<file path="src/rtl/mul_pkg.sv">
// mul_pkg: shared FSM state type and RV32M MUL-group ctrl encodings.
package mul_pkg;
   typedef enum logic [1:0] {IDLE, CALC, FIX} mul_state_t;
   localparam logic [2:0] MUL_OP_MUL    = 3'b000;
   localparam logic [2:0] MUL_OP_MULH   = 3'b001;
   localparam logic [2:0] MUL_OP_MULHSU = 3'b010;
   localparam logic [2:0] MUL_OP_MULHU  = 3'b011;
   // ctrl[2] selects the divider in the shared M-extension decode
   localparam int MUL_DIV_BIT = 2;
endpackage

</file>
<file path="src/rtl/mul_operand_cond.sv">
// mul_operand_cond: turns raw operands into unsigned magnitudes plus a result-negate flag.
module mul_operand_cond
   import mul_pkg::*;
#(
   parameter int DATA_WIDTH = 32,
   parameter int MUL_CTRL   = 3
) (
   input  logic [DATA_WIDTH-1:0] op1_i,
   input  logic [DATA_WIDTH-1:0] op2_i,
   input  logic [MUL_CTRL-1:0]   ctrl_i,
   output logic [DATA_WIDTH-1:0] ma_o,
   output logic [DATA_WIDTH-1:0] mb_o,
   output logic                  neg_o
);
   logic sa, sb;
   always_comb begin
      sa    = op1_i[DATA_WIDTH-1] & (ctrl_i == MUL_OP_MULH || ctrl_i == MUL_OP_MULHSU);
      sb    = op2_i[DATA_WIDTH-1] & (ctrl_i == MUL_OP_MULH);
      ma_o  = sa ? -op1_i : op1_i;
      mb_o  = sb ? -op2_i : op2_i;
      neg_o = sa ^ sb;
   end
endmodule

</file>
<file path="src/rtl/mul_seq.sv">
// mul_seq: fixed-latency radix-2 shift-add multiplier for MUL/MULH/MULHSU/MULHU
// with a start/busy/done handshake for the hazard unit.
module mul_seq
   import mul_pkg::*;
#(
   parameter int DATA_WIDTH = 32,
   parameter int MUL_CTRL   = 3
) (
   input  logic                  clk,
   input  logic                  rst,
   input  logic                  start_i,
   input  logic                  flush_i,
   input  logic [DATA_WIDTH-1:0] op1,
   input  logic [DATA_WIDTH-1:0] op2,
   input  logic [MUL_CTRL-1:0]   ctrl,
   output logic                  busy_o,
   output logic                  done_o,
   output logic [DATA_WIDTH-1:0] result_o
);
   localparam int CW = $clog2(DATA_WIDTH);
   localparam int PW = 2 * DATA_WIDTH;

   mul_state_t            state_q;
   logic [CW-1:0]         cnt_q;
   logic [DATA_WIDTH-1:0] ma_q, mb_q, ma_d, mb_d, res_d, result_q;
   logic [PW-1:0]         acc_q, acc_d, prod_d;
   logic                  neg_q, neg_d, busy_q, done_q;
   logic [MUL_CTRL-1:0]   ctrl_q;

   mul_operand_cond #(.DATA_WIDTH(DATA_WIDTH), .MUL_CTRL(MUL_CTRL)) u_cond (
      .op1_i (op1),
      .op2_i (op2),
      .ctrl_i(ctrl),
      .ma_o  (ma_d),
      .mb_o  (mb_d),
      .neg_o (neg_d)
   );

   always_comb begin
      acc_d  = mb_q[0] ? acc_q + ({{DATA_WIDTH{1'b0}}, ma_q} << cnt_q) : acc_q;
      prod_d = neg_q ? -acc_q : acc_q;
      res_d  = ctrl_q[MUL_DIV_BIT] ? '0 :
               ctrl_q == MUL_OP_MUL ? prod_d[DATA_WIDTH-1:0] : prod_d[PW-1:DATA_WIDTH];
   end

   always_ff @(posedge clk or posedge rst) begin
      if (rst) begin
         state_q  <= IDLE;
         cnt_q    <= '0;
         ma_q     <= '0;
         mb_q     <= '0;
         acc_q    <= '0;
         neg_q    <= 1'b0;
         ctrl_q   <= '0;
         busy_q   <= 1'b0;
         done_q   <= 1'b0;
         result_q <= '0;
      end else begin
         done_q <= 1'b0;
         case (state_q)
            IDLE: if (start_i && !flush_i) begin
               state_q <= CALC;
               busy_q  <= 1'b1;
               ma_q    <= ma_d;
               mb_q    <= mb_d;
               neg_q   <= neg_d;
               ctrl_q  <= ctrl;
               cnt_q   <= '0;
               acc_q   <= '0;
            end
            CALC: if (flush_i) begin
               state_q <= IDLE;
               busy_q  <= 1'b0;
            end else begin
               acc_q <= acc_d;
               mb_q  <= mb_q >> 1;
               cnt_q <= cnt_q + CW'(1);
               if (cnt_q == CW'(DATA_WIDTH - 1)) state_q <= FIX;
            end
            FIX: begin
               state_q <= IDLE;
               busy_q  <= 1'b0;
               if (!flush_i) begin
                  result_q <= res_d;
                  done_q   <= 1'b1;
               end
            end
            default: state_q <= IDLE;
         endcase
      end
   end

   assign busy_o   = busy_q;
   assign done_o   = done_q;
   assign result_o = result_q;
endmodule

</file>
<file path="config.mk">
export PLATFORM = ihp-sg13g2
export DESIGN_NAME = mul_seq
export DESIGN_NICKNAME = d
export VERILOG_FILES = /design/src/rtl/mul_pkg.sv /design/src/rtl/mul_operand_cond.sv /design/src/rtl/mul_seq.sv
export SDC_FILE = /design/constraint.sdc
export NUM_CORES = 1
export LEC_CHECK = 0
export CAP_MARGIN = 20
export CORE_MARGIN = 20
export CORE_UTILIZATION = 55
export DETAILED_ROUTE_END_ITERATION = 6
export DONT_BUFFER_PORTS = 1
export GPL_TIMING_DRIVEN = 0
export PLACE_DENSITY_LB_ADDON = 0.25
export SYNTH_ARGS = -nofsm -noshare
export SYNTH_HDL_FRONTEND = slang
export SYNTH_SLANG_ARGS = --single-unit
</file>
<file path="constraint.sdc">
create_clock -name clk -period 3.87 [get_ports clk]
set_input_delay 0.1935 -clock clk [delete_from_list [all_inputs] [get_ports clk]]
set_output_delay 0.1935 -clock clk [all_outputs]
set_load 0.005 [all_outputs]
</file>
==> Implementation_results.wiki, run 1 <==
{| class="wikitable"
! Metric !! Value
|-
| Worst slew margin || about 82%
|-
| Type of the worst min-delay path || input port to flop
|-
| DR WL Metal3 || between 30000 and 40000 um
|-
| Die W || about 280 um
|-
| Register-to-register path setup slack || 0.04 ns
|-
| Final Net Count || a little under 3000
|-
| Synth unique cells || 36
|-
| Netlist Area Pre-Place || between 0.03 and 0.04 mm^2
|-
| Largest driver fanout on the critical path || 8
|-
| CTS buffer count || roughly 50
|-
| Starting DRT DRC Count || between 1500 and 2000
|-
| Worst slack at placement || -1.433 ns
|-
| TritonCTS clock tree || built
|-
| Top cell family by delay on the critical path || buffers and inverters
|-
| Routed WL per cell || approximately 33 um
|-
| # diodes || 0
|-
| CP Capture Point || acc_q[58]
|-
| Static Leak || approximately 1500 nW
|-
| Post-synthesis to final-layout area growth || 16.35%
|-
| Clock Tree Buf Depth || 3
|-
| Setup CP Type || flop to flop
|-
| Top Layer Used || Metal5
|-
| Slew Viols, Final || 0
|-
| Clock latency reported for the late side of the worst-skew pair || 0.38 ns
|-
| Violated checks || max-fanout violations
|-
| Dominant combinational cell family by area after synthesis || simple AND/OR/NAND/NOR gates
|-
| Initial core utilization || a little under three fifths
|-
| Initial DRT Pass Iterations || 5
|-
| Detailed Place HPWL || ~70000 um
|-
| DR DRC count || 0
|-
| Weighted congestion at the end of routability-driven global placement || between 0.5 and 0.6
|-
| Launching instance or port of the critical path || cnt_q[3]
|-
| Via count of the first global-routing pass || roughly 18000
|-
| Number of tap cells added at floorplan || 0
|-
| Actual slew at the worst max-slew pin || 0.4576 ns
|-
| Remaining antenna violation count after routing || 0
|-
| Clock skew || 0.01371 ns
|-
| H-tree levels || 5
|-
| Clock root buffer || sg13g2_buf_8
|-
| Routed via count || around 20000
|-
| Antenna violations before repair || 0
|-
| Slowest cell on crit path || sg13g2_mux4_1
|-
| Required arrival time at the worst endpoint || 4.12 ns
|-
| Post-route worst setup slack || about 0.043 ns
|-
| Overall power consumption || between 9 and 10 mW
|-
| Wire length of the first global-routing pass || around 130000 um
|-
| Portion of the clock cycle consumed by the worst path in the final layout || 98.88%
|-
| Type of element capturing the critical path || flop
|-
| WL final || around 92000 um
|-
| Register area share after synthesis || 26.51%
|-
| Core area || around 0.057 mm^2
|-
| Aggregate global-route resource usage || between 10% and 20%
|-
| Cell type with the highest occurrence count on the critical path || sg13g2_buf_2
|-
| Count of boundary I/O pins || 105
|-
| DR vias/cell || approximately 7
|-
| Ratio of total power to cell area || between 200 and 300 mW/mm^2
|-
| MaxCap Viol Count || 0
|-
| Status || finished, violations left
|-
| Arrival @ worst endpoint || roughly 4 ns
|-
| Global route total overflow || 0
|-
| Rows || 63
|-
| Max frequency || roughly 260 MHz
|-
| Most common library cell in the layout ignoring fill and taps || sg13g2_buf_1
|-
| Commonest cells after routing, fill and taps aside || sg13g2_buf_1, sg13g2_o21ai_1, sg13g2_nand2_1
|-
| # clock sinks || approximately 170
|-
| Final critical delay including setup and external delays || 3.827 ns
|-
| Final count of negative-setup-slack endpoints || 0
|-
| Share of synthesized cell area in and, or, nand and nor gates || roughly a quarter
|-
| Share of synthesized area spent on multiplexers || a little under an eighth
|-
| Routed length on Metal2 || 39580 um
|-
| Die extent in y || roughly 280 um
|-
| Share of final-layout standard cells stronger than drive strength 1 || 7.976%
|-
| Post-synthesis compound-gate area fraction || ~18%
|-
| Pins over their fanout limit || 1
|-
| Worst vdd rail ir drop || just over 0.009 V
|-
| Setup crit start kind || flop
|-
| Pin count of the biggest net entering global routing || 17
|-
| Number of synthesized register bits || 173
|-
| Total Die Area || between 0.07 and 0.08 mm^2
|-
| PortBufs || 0
|-
| R2R Path Start || cnt_q[3]
|-
| Top flip-flop cell by instance count after synthesis || sg13g2_dfrbpq_1
|-
| Clock transition at the registers of the reported paths || roughly 0.03 ns
|-
| Post-Synthesis Cells || ~2400
|-
| XOR/XNOR share of the synthesized area || roughly 8.6%
|-
| Worst reg2reg endpoint || acc_q[58]
|-
| Slowest stage delay, CP || approximately 0.23 ns
|-
| Logic depth of the worst register-to-register path || 27
|-
| Final count of hold timing violations || 0
|-
| Sum of Metal4 wire segment lengths after detailed routing || around 12000 um
|-
| Crit. path cell count || 27
|-
| Avg Inst Size Synth || approximately 13 um^2
|-
| Total of warnings raised by yosys || 1
|-
| Worst path buffer plus inverter count || 10
|-
| Post-synthesis net count || 2499
|}
registers in the layout, indices dropped and copies added, names as in the netlist:
signal / count
acc_q: 64
ctrl_q: 3
state_q: 2
busy_o: 1
done_o: 1
cnt_q: 5
neg_q: 1
result_o: 32
ma_q: 32
mb_q: 32
worst min-delay path by stage:
| stage | to | slack [ns] | startpoint | cells past startpoint |
|---|---|---|---|---|
| floorplan | mb_q[13] | 0.26 | mb_q[13] | 2 |
| global placement | mb_q[1] | 0.27 | mb_q[1] | 2 |
| detailed placement | mb_q[19] | 0.28 | mb_q[19] | 2 |
| CTS | mb_q[12] | 0.002 | op2[12] | 3 |
| global route | mb_q[31] | 0.009 | op2[30] | 3 |
| finish | ma_q[1] | 0.03 | op1[0] | 3 |
cell usage after synthesis (39+ instances only):
master	instances	share of area (%)
sg13g2_a21oi_1	157	4.5
sg13g2_o21ai_1	307	8.7
sg13g2_nand2b_1	39	1.1
sg13g2_xor2_1	58	2.6
sg13g2_inv_1	98	1.7
sg13g2_nand2_1	290	6.6
sg13g2_a21o_1	55	2.2
sg13g2_and2_1	59	1.7
sg13g2_mux4_1	57	6.8
sg13g2_buf_1	241	5.5
sg13g2_xnor2_1	132	6.0
sg13g2_nor3_1	60	1.7
sg13g2_a22oi_1	46	1.6
sg13g2_or2_1	42	1.2
sg13g2_nor2_1	195	4.4
sg13g2_dfrbpq_1	173	27
sg13g2_nand3_1	67	1.9
sg13g2_mux2_1	91	5.2
metrics by stage:
stage	setup TNS (ns)	cell area (um^2)	utilization [%]	cells	hold WS (ns)
floorplan	0	31980	-	2428	0.2616
global placement	-117.43	31980	55.73	2428	0.2713
detailed placement	-37.93	33210	57.88	2598	0.2770
CTS	0	36250	63.17	2750	0.002120
global route	-0.3750	37210	64.84	2821	0.009384
finish	0	37210	64.84	2821	0.02805
what timing repair did:
action | 4_1_cts | 5_1_grt
gates resized for setup | 87 | 66
hold endpoints to repair | 36 | 0
setup buffers | 58 | 83
hold buffers | 36 | 0
endpoints found under the setup margin | 48 | 30
pin swaps | 17 | 46
tightest hold or removal path, cell delays in order:
cell	delay [ns]
sg13g2_nand2_1	0.03
sg13g2_xor2_1	0.08
sg13g2_o21ai_1	0.06
layout make-up:
class | count | area [um^2]
multi-input cells | 1846 | 20460
repair buffers | 339 | 3400
clock inverters | 13 | 70.76
fillers | 2899 | 20180
inverters | 99 | 546.1
flip-flops and latches | 173 | 8477
plain buffers | 302 | 2752
clock buffers | 49 | 1504
where the power goes:
part	switching [mW]	internal [mW]	total, mW
Combinational	2.73	2.14	4.88
Clock	0.687	1.24	1.93
Sequential	0.0701	2.80	2.87
layer usage:
metal   vias to the layer above  track usage, %
Metal1                     9232               -
Metal2                     9189           33.65
Metal3                     1336           22.54
Metal4                       54           2.662
Metal5                        -         0.06441
logic make-up after synthesis:
| logic type | count (synthesis) |
|---|---|
| AND/OR/NAND/NOR | 918 |
| AO/OA/AOI/OAI | 590 |
| buffers and inverters | 409 |
| XOR/XNOR | 190 |
| flip-flops | 173 |
| multiplexers | 148 |
(Power assumes the default switching activity.)
==> run 2, diff against run 1 <==
--- a/config.mk
+++ b/config.mk
@@ -11,7 +11,7 @@
 export DETAILED_ROUTE_END_ITERATION = 6
 export DONT_BUFFER_PORTS = 1
 export GPL_TIMING_DRIVEN = 0
-export PLACE_DENSITY_LB_ADDON = 0.25
+export PLACE_DENSITY = 0.69
 export SYNTH_ARGS = -nofsm -noshare
 export SYNTH_HDL_FRONTEND = slang
 export SYNTH_SLANG_ARGS = --single-unit
==> run 2 against run 1 <==
Compared with the run above:
- the run still ends with max-fanout violations unresolved
- global-route usage increased by 0.20 points
- cell count fell by 0.46%
- final area shrank 0.33%
- clock-buffer cell count unchanged
- routed wire length decreased by 0.89%
- sequential power hardly changed
- critical endpoint is now acc_q[62]
- register-to-register slack improved by 0.09 ns
- first-iteration DRC count shrank 11%
- utilization shrank 0.21 points
- non-clock buffer count is 13 lower
==> Implementation_results.wiki, run 2 (synthesis results as in run 1) <==
{| class="wikitable"
! Metric !! Value
|-
| Number of cells in the design after placement || 2600
|-
| Final design instance area without fill || ~0.037 mm^2
|-
| Type of element capturing the critical path || flop
|-
| Share of final-layout standard cells stronger than drive strength 1 || 8.155%
|-
| # diodes || 0
|-
| Commonest cells after routing, fill and taps aside || sg13g2_buf_1, sg13g2_o21ai_1, sg13g2_nand2_1
|-
| Pin count of the biggest net entering global routing || 17
|-
| Internal Power || between 6 and 7 mW
|-
| Flip-flop count of the largest register, all copies and words added || between 60 and 70
|-
| Cell type with the highest occurrence count on the critical path || sg13g2_buf_1
|-
| Logic depth of the worst register-to-register path || 23
|-
| Wire length of the first global-routing pass || between 100000 and 150000 um
|-
| DR DRC count || 0
|-
| Violated checks || max-fanout violations
|-
| Ratio of total power to cell area || roughly 260 mW/mm^2
|-
| Rows || 63
|-
| Pins over their fanout limit || 1
|-
| Global routing Metal4 resource utilization || approximately 2.0%
|-
| Global route hottest layer || Metal2
|-
| Actual slew at the worst max-slew pin || 0.5242 ns
|-
| GRT Metal2 Usage || roughly a third
|-
| Via count of the first global-routing pass || roughly 18000
|-
| Largest reg by FF count || acc_q
|-
| CTS buffer count || 49
|-
| Final count of negative-setup-slack endpoints || 0
|-
| Largest driver fanout on the critical path || 8
|-
| Sw Pwr || 3.455 mW
|-
| Worst path buffer plus inverter count || 6
|-
| Die W || approximately 280 um
|-
| Starting DRT DRC Count || ~1600
|-
| # clock sinks || between 150 and 200
|-
| Register-to-register path setup slack || ~0.13 ns
|-
| Clock root buffer || sg13g2_buf_8
|-
| DR vias/cell || slightly below 7
|-
| Routed WL per cell || between 30 and 40 um
|-
| Depth of the worst hold-timing path || 3
|-
| Power share of the combinational group || 50.0%
|-
| Antenna violations before repair || 0
|-
| Initial core utilization || between 50% and 60%
|-
| Initial DRT Pass Iterations || 5
|-
| Total Die Area || 0.07903 mm^2
|-
| DR WL Metal3 || 39670 um
|-
| Slowest cell on crit path || sg13g2_a221oi_1
|-
| Worst slew margin || roughly four fifths
|-
| Setup crit start kind || flop
|-
| Number of fill cells || a little under 3000
|-
| Post-synthesis to final-layout area growth || 15.97%
|-
| Status || finished, violations left
|-
| Non-Filler Instances || about 2800
|-
| Switch share || roughly 36%
|-
| Clock skew || around 0.014 ns
|-
| Hold Crit Start || op1[30]
|-
| Most common library cell in the layout ignoring fill and taps || sg13g2_buf_1
|-
| Hold endpoint || ma_q[31]
|-
| Ordered cell list for the critical path || buf_4, buf_2, buf_1, mux4_1, mux4_1, mux2_2, buf_1, or2_1, nand4_1, and3_1, nand4_1, a221oi_1, buf_1, and3_2, a21oi_2, a21o_1, a22oi_1, nor3_2, buf_8, a221oi_1, nor2_2, xnor2_1, o21ai_1
|-
| Clock latency reported for the late side of the worst-skew pair || between 0.3 and 0.4 ns
|-
| Worst vdd rail ir drop || about 0.008 V
|-
| Placed cell area || about 0.033 mm^2
|-
| Remaining antenna violation count after routing || 0
|-
| Weighted congestion at the end of routability-driven global placement || 0.5671
|-
| Portion of the clock cycle consumed by the worst path in the final layout || 96.59%
|-
| Number of tap cells added at floorplan || 0
|-
| Final critical delay including setup and external delays || ~3.7 ns
|-
| Top cell family by delay on the critical path || compound AO/OA/AOI/OAI gates
|-
| Setup_tns || 0 ns
|-
| Final Net Count || roughly 2900
|-
| Count of boundary I/O pins || about 110
|-
| Final count of hold timing violations || 0
|-
| MaxCap Viol Count || 0
|-
| TritonCTS clock tree || built
|-
| Setup CP Type || flop to flop
|-
| Portion of total power attributed to sequential cells || about 30%
|-
| Clock Tree Buf Depth || 3
|-
| Type of the worst min-delay path || input port to flop
|-
| H-tree levels || 5
|-
| Required arrival time at the worst endpoint || slightly above 4 ns
|-
| Slowest stage delay, CP || a little under 0.3 ns
|-
| Global route total overflow || 0
|-
| Static Leak || 1505 nW
|-
| Sum of Metal4 wire segment lengths after detailed routing || 9789 um
|-
| Routed length on Metal2 || 41250 um
|-
| Clock transition at the registers of the reported paths || roughly 0.040 ns
|-
| Worst reg2reg endpoint || acc_q[62]
|-
| WL final || roughly 91000 um
|-
| PortBufs || 0
|-
| Max frequency || approximately 270 MHz
|-
| Aggregate global-route resource usage || 14.56%
|-
| Core area || roughly 0.057 mm^2
|-
| Routed via count || just under 20000
|-
| Slew Viols, Final || 0
|-
| Clock share of power || 20.1%
|-
| GR Layer Usage Metal3 || roughly 23%
|-
| Arrival @ worst endpoint || 4.00 ns
|-
| Die extent in y || approximately 280 um
|-
| Detailed Place HPWL || a little over 70000 um
|-
| R2R Path Start || cnt_q[3]
|}
==> run 2: power by group through the flow <==
stage	combinational (mW)	clock, mW	sequential (mW)
global placement	4.02	0	2.92
floorplan	3.16	0	2.89
CTS	4.44	1.94	2.88
detailed placement	4.24	0	2.89
global route	5.12	2.02	2.89
finish	4.81	1.94	2.87
==> run 2: tightest hold or removal path: cells and delay by family <==
kind            cells  cell delay, ns
simple gates        1            0.03
compound gates      2            0.15
==> run 2: timing repair <==
action / CTS / global route
endpoints found under the setup margin: 48 / 32
setup buffers: 68 / 60
pin swaps: 19 / 52
hold endpoints to repair: 36 / 0
resized for setup: 81 / 62
hold buffers: 36 / 0
cloned: 0 / 0
==> run 2: per-layer routing <==
layer   vias to the layer above  share of wire, %
Metal2                     9094                45
Metal1                     9189                 -
Metal3                     1152                44
Metal5                        -              0.30
Metal4                       42                11
==> run 2: layout make-up <==
type | count | area, um^2 | share of cell area (%)
buffer | 302 | 2723 | 7.344
clock buffer | 49 | 1504 | 4.056
clock inverter | 13 | 70.76 | 0.1908
inverter | 99 | 546.1 | 1.473
multi-input combinational | 1846 | 20510 | 55.30
sequential | 173 | 8477 | 22.86
timing repair buffer | 326 | 3257 | 8.782
==> run 2: through the flow <==
step / util (%) / hold WS (ns) / setup WS [ns] / total power [mW]
after floorplan: - / 0.2616 / 0.5287 / 6.054
after global placement: 55.73 / 0.2722 / -0.7952 / 6.935
after detailed placement: 57.90 / 0.2765 / -1.478 / 7.138
after CTS: 63.13 / 0.006425 / 0.001310 / 9.255
after global routing: 64.63 / 0.01135 / -0.06134 / 10.04
final: 64.63 / 0.02999 / 0.1320 / 9.628
==> run 2: worst max path at each step <==
| stage | startpoint | endpoint | slack (ns) | cells after the start |
|---|---|---|---|---|
| floorplan | rst | acc_q[0] | 0.53 | 1 |
| global placement | rst | acc_q[35] | -0.80 | 1 |
| detailed placement | cnt_q[0] | acc_q[61] | -1.48 | 32 |
| CTS | cnt_q[1] | acc_q[44] | 0.001 | 39 |
| global route | cnt_q[0] | acc_q[62] | -0.06 | 25 |
| finish | cnt_q[3] | acc_q[62] | 0.13 | 23 |
==> run 3, diff against run 2 <==
--- a/config.mk
+++ b/config.mk
@@ -7,11 +7,11 @@
 export LEC_CHECK = 0
 export CAP_MARGIN = 20
 export CORE_MARGIN = 20
-export CORE_UTILIZATION = 55
+export CORE_UTILIZATION = 65
 export DETAILED_ROUTE_END_ITERATION = 6
 export DONT_BUFFER_PORTS = 1
 export GPL_TIMING_DRIVEN = 0
-export PLACE_DENSITY = 0.69
+export PLACE_DENSITY = 0.8
 export SYNTH_ARGS = -nofsm -noshare
 export SYNTH_HDL_FRONTEND = slang
 export SYNTH_SLANG_ARGS = --single-unit
==> run 3 against run 2 <==
Compared with the run above:
- the flow still finishes with violations (max-fanout violations)
- fmax down 2.6%
- highest routed layer unchanged
- largest power group unchanged
- die area down 13%
- sequential power barely moved
- critical path depth increased by 7
==> Implementation_results.wiki, run 3 (synthesis results as in run 1) <==
{| class="wikitable"
! Metric !! Value
|-
| Ratio of total power to cell area || 260.3 mW/mm^2
|-
| Slew Viols, Final || 0
|-
| Placed cell area || approximately 0.033 mm^2
|-
| Violated checks || max-fanout violations
|-
| Worst slew margin || roughly 80%
|-
| Max frequency || around 260 MHz
|-
| TritonCTS clock tree || built
|-
| Initial DRT Pass Iterations || 5
|-
| Worst vdd rail ir drop || ~0.011 V
|-
| Power share of the combinational group || 50.3%
|-
| Type of element capturing the critical path || flop
|-
| Routed via count || 20140
|-
| Remaining antenna violation count after routing || 0
|-
| # diodes || 0
|-
| H-tree levels || 5
|-
| Antenna violations before repair || 0
|-
| Via count of the first global-routing pass || between 15000 and 20000
|-
| Global route total overflow || 0
|-
| Die W || about 260 um
|-
| Internal Power || around 6 mW
|-
| Final count of hold timing violations || 0
|-
| Starting DRT DRC Count || between 2000 and 2500
|-
| Count of boundary I/O pins || approximately 110
|-
| Pin count of the biggest net entering global routing || 17
|-
| Overall power consumption || roughly 9.7 mW
|-
| Cell type with the highest occurrence count on the critical path || sg13g2_buf_16
|-
| Clock transition at the registers of the reported paths || 0.03 ns
|-
| Largest reg by FF count || acc_q
|-
| Final critical delay including setup and external delays || 3.837 ns
|-
| WL final || between 90000 and 100000 um
|-
| Number of tap cells added at floorplan || 0
|-
| Slowest cell on crit path || sg13g2_o21ai_1
|-
| Clock root buffer || sg13g2_buf_8
|-
| Number of fill cells || 2001
|-
| Setup_tns || 0 ns
|-
| Flip-flop count of the largest register, all copies and words added || 64
|-
| Status || finished, violations left
|-
| Required arrival time at the worst endpoint || roughly 4.1 ns
|-
| Weighted congestion at the end of routability-driven global placement || just over 0.6
|-
| Sw Pwr || about 3.5 mW
|-
| RSZ-0062 raised after global routing || true
|-
| Type of the worst min-delay path || input port to flop
|-
| Commonest cells after routing, fill and taps aside || sg13g2_buf_1, sg13g2_o21ai_1, sg13g2_nand2_1
|-
| Arrival @ worst endpoint || roughly 4 ns
|-
| # clock sinks || about 170
|-
| Share of final-layout standard cells stronger than drive strength 1 || 8.375%
|-
| Die extent in y || 261.8 um
|-
| DR DRC count || 0
|-
| Area occupied by multi-input gates || approximately 0.021 mm^2
|-
| Switch share || 36.31%
|-
| Final count of negative-setup-slack endpoints || 0
|-
| CTS buffer count || about 50
|-
| Routed WL per cell || ~33 um
|-
| Core area || 0.04768 mm^2
|-
| Setup CP Type || flop to flop
|-
| Actual slew at the worst max-slew pin || approximately 0.45 ns
|-
| Sequential cell area in the final layout || 0.008475 mm^2
|-
| Most common library cell in the layout ignoring fill and taps || sg13g2_buf_1
|-
| Clock Tree Buf Depth || 3
|-
| Clock share of power || between 20% and 30%
|-
| Portion of the clock cycle consumed by the worst path in the final layout || between 90% and 100%
|-
| Detailed Place HPWL || between 60000 and 70000 um
|-
| MaxCap Viol Count || 0
|-
| Slowest stage delay, CP || roughly 0.26 ns
|-
| Pins over their fanout limit || 1
|-
| Setup crit start kind || flop
|-
| Portion of total power attributed to sequential cells || 29.8%
|-
| Wire length of the first global-routing pass || roughly 130000 um
|-
| Worst hold margin || ~0.033 ns
|-
| Initial core utilization || 67.07%
|-
| DR vias/cell || ~7
|-
| Final Net Count || roughly 2900
|-
| PortBufs || 0
|-
| Register-to-register path setup slack || 0.03 ns
|-
| Largest driver fanout on the critical path || 8
|-
| Static Leak || between 900 and 1000 nW
|-
| Aggregate global-route resource usage || 16.80%
|-
| Clock skew || 0.01261 ns
|-
| Final design instance area without fill || roughly 0.037 mm^2
|-
| Post-synthesis to final-layout area growth || 16.00%
|-
| Rows || 57
|-
| Total Die Area || around 0.069 mm^2
|-
| Clock latency reported for the late side of the worst-skew pair || between 0.3 and 0.4 ns
|}
[run 3: changes by cell type in the layout (fill, tap and decap cells not counted), moves of 2 or more]
cell and change:
sg13g2_buf_1 -3, sg13g2_nor2_2 +3, sg13g2_buf_8 +3, sg13g2_nor2_1 -3, sg13g2_a21oi_2 +6, sg13g2_nor4_1 +2, sg13g2_a21oi_1 -6, sg13g2_nor4_2 -2
[run 3: path summary, 6_finish.rpt]
check / from / end / cells past startpoint
worst max-delay path: cnt_q[1] / acc_q[58] / 30
worst min-delay path: op1[30] / ma_q[31] / 3
worst max register to register: cnt_q[1] / acc_q[58] / 30
worst min register to register: mb_q[1] / mb_q[1] / 2
max in group asynchronous: rst / mb_q[1] / 6
min in group asynchronous: rst / acc_q[10] / 2
[run 3: repair_timing]
item | 4_1_cts | 5_1_grt
gates cloned | 0 | 0
gates resized for setup | 75 | 84
pin swaps | 17 | 57
setup endpoints to repair | 49 | 33
setup buffers | 64 | 60
hold buffers | 36 | 0
hold endpoints to repair | 36 | 0
[run 3: metal layers]
layer   vias up  track usage [%]  routed length (um)
Metal5        -                0                 381
Metal4       71            4.662               14600
Metal3     1638            25.07               38540
Metal2     9235            39.50               39050
Metal1     9193                -                   -
[run 3: per-stage QoR]
stage               util (%)  setup slack (ns)  instances
floorplan                  -            0.5287       2428
global placement       67.07           -0.6667       2428
detailed placement     69.67            -1.456       2599
CTS                    75.83           0.01658       2759
global route           77.80           -0.1252       2806
finish                 77.80           0.03315       2806
[run 3: power groups by stage]
stage / combinational [mW] / clock [mW] / sequential [mW]
2_1_floorplan: 3.16 / 0 / 2.89
3_3_place_gp: 3.96 / 0 / 2.92
3_5_place_dp: 4.21 / 0 / 2.89
4_1_cts: 4.42 / 1.91 / 2.87
5_1_grt: 5.11 / 2.00 / 2.89
6_report: 4.86 / 1.93 / 2.87
[run 3: critical path, delay by kind of cell, from the launching register on]
kind                      cells  cell delay (ns)
AOI/OAI and AO/OA             7             0.96
xor gates and xnor gates      2             0.26
buffers and inverters        13             1.13
DFF                           1             0.18
muxes                         2             0.23
and+or+nand+nor               6             0.94
[run 3: cell type report]
cell class | instances | share of cell area [%]
Buffer | 304 | 7.386
Clock buffer | 49 | 4.055
Clock inverter | 13 | 0.1908
Inverter | 99 | 1.472
Multi-Input combinational cell | 1846 | 55.34
Sequential cell | 173 | 22.85
Timing Repair Buffer | 322 | 8.707
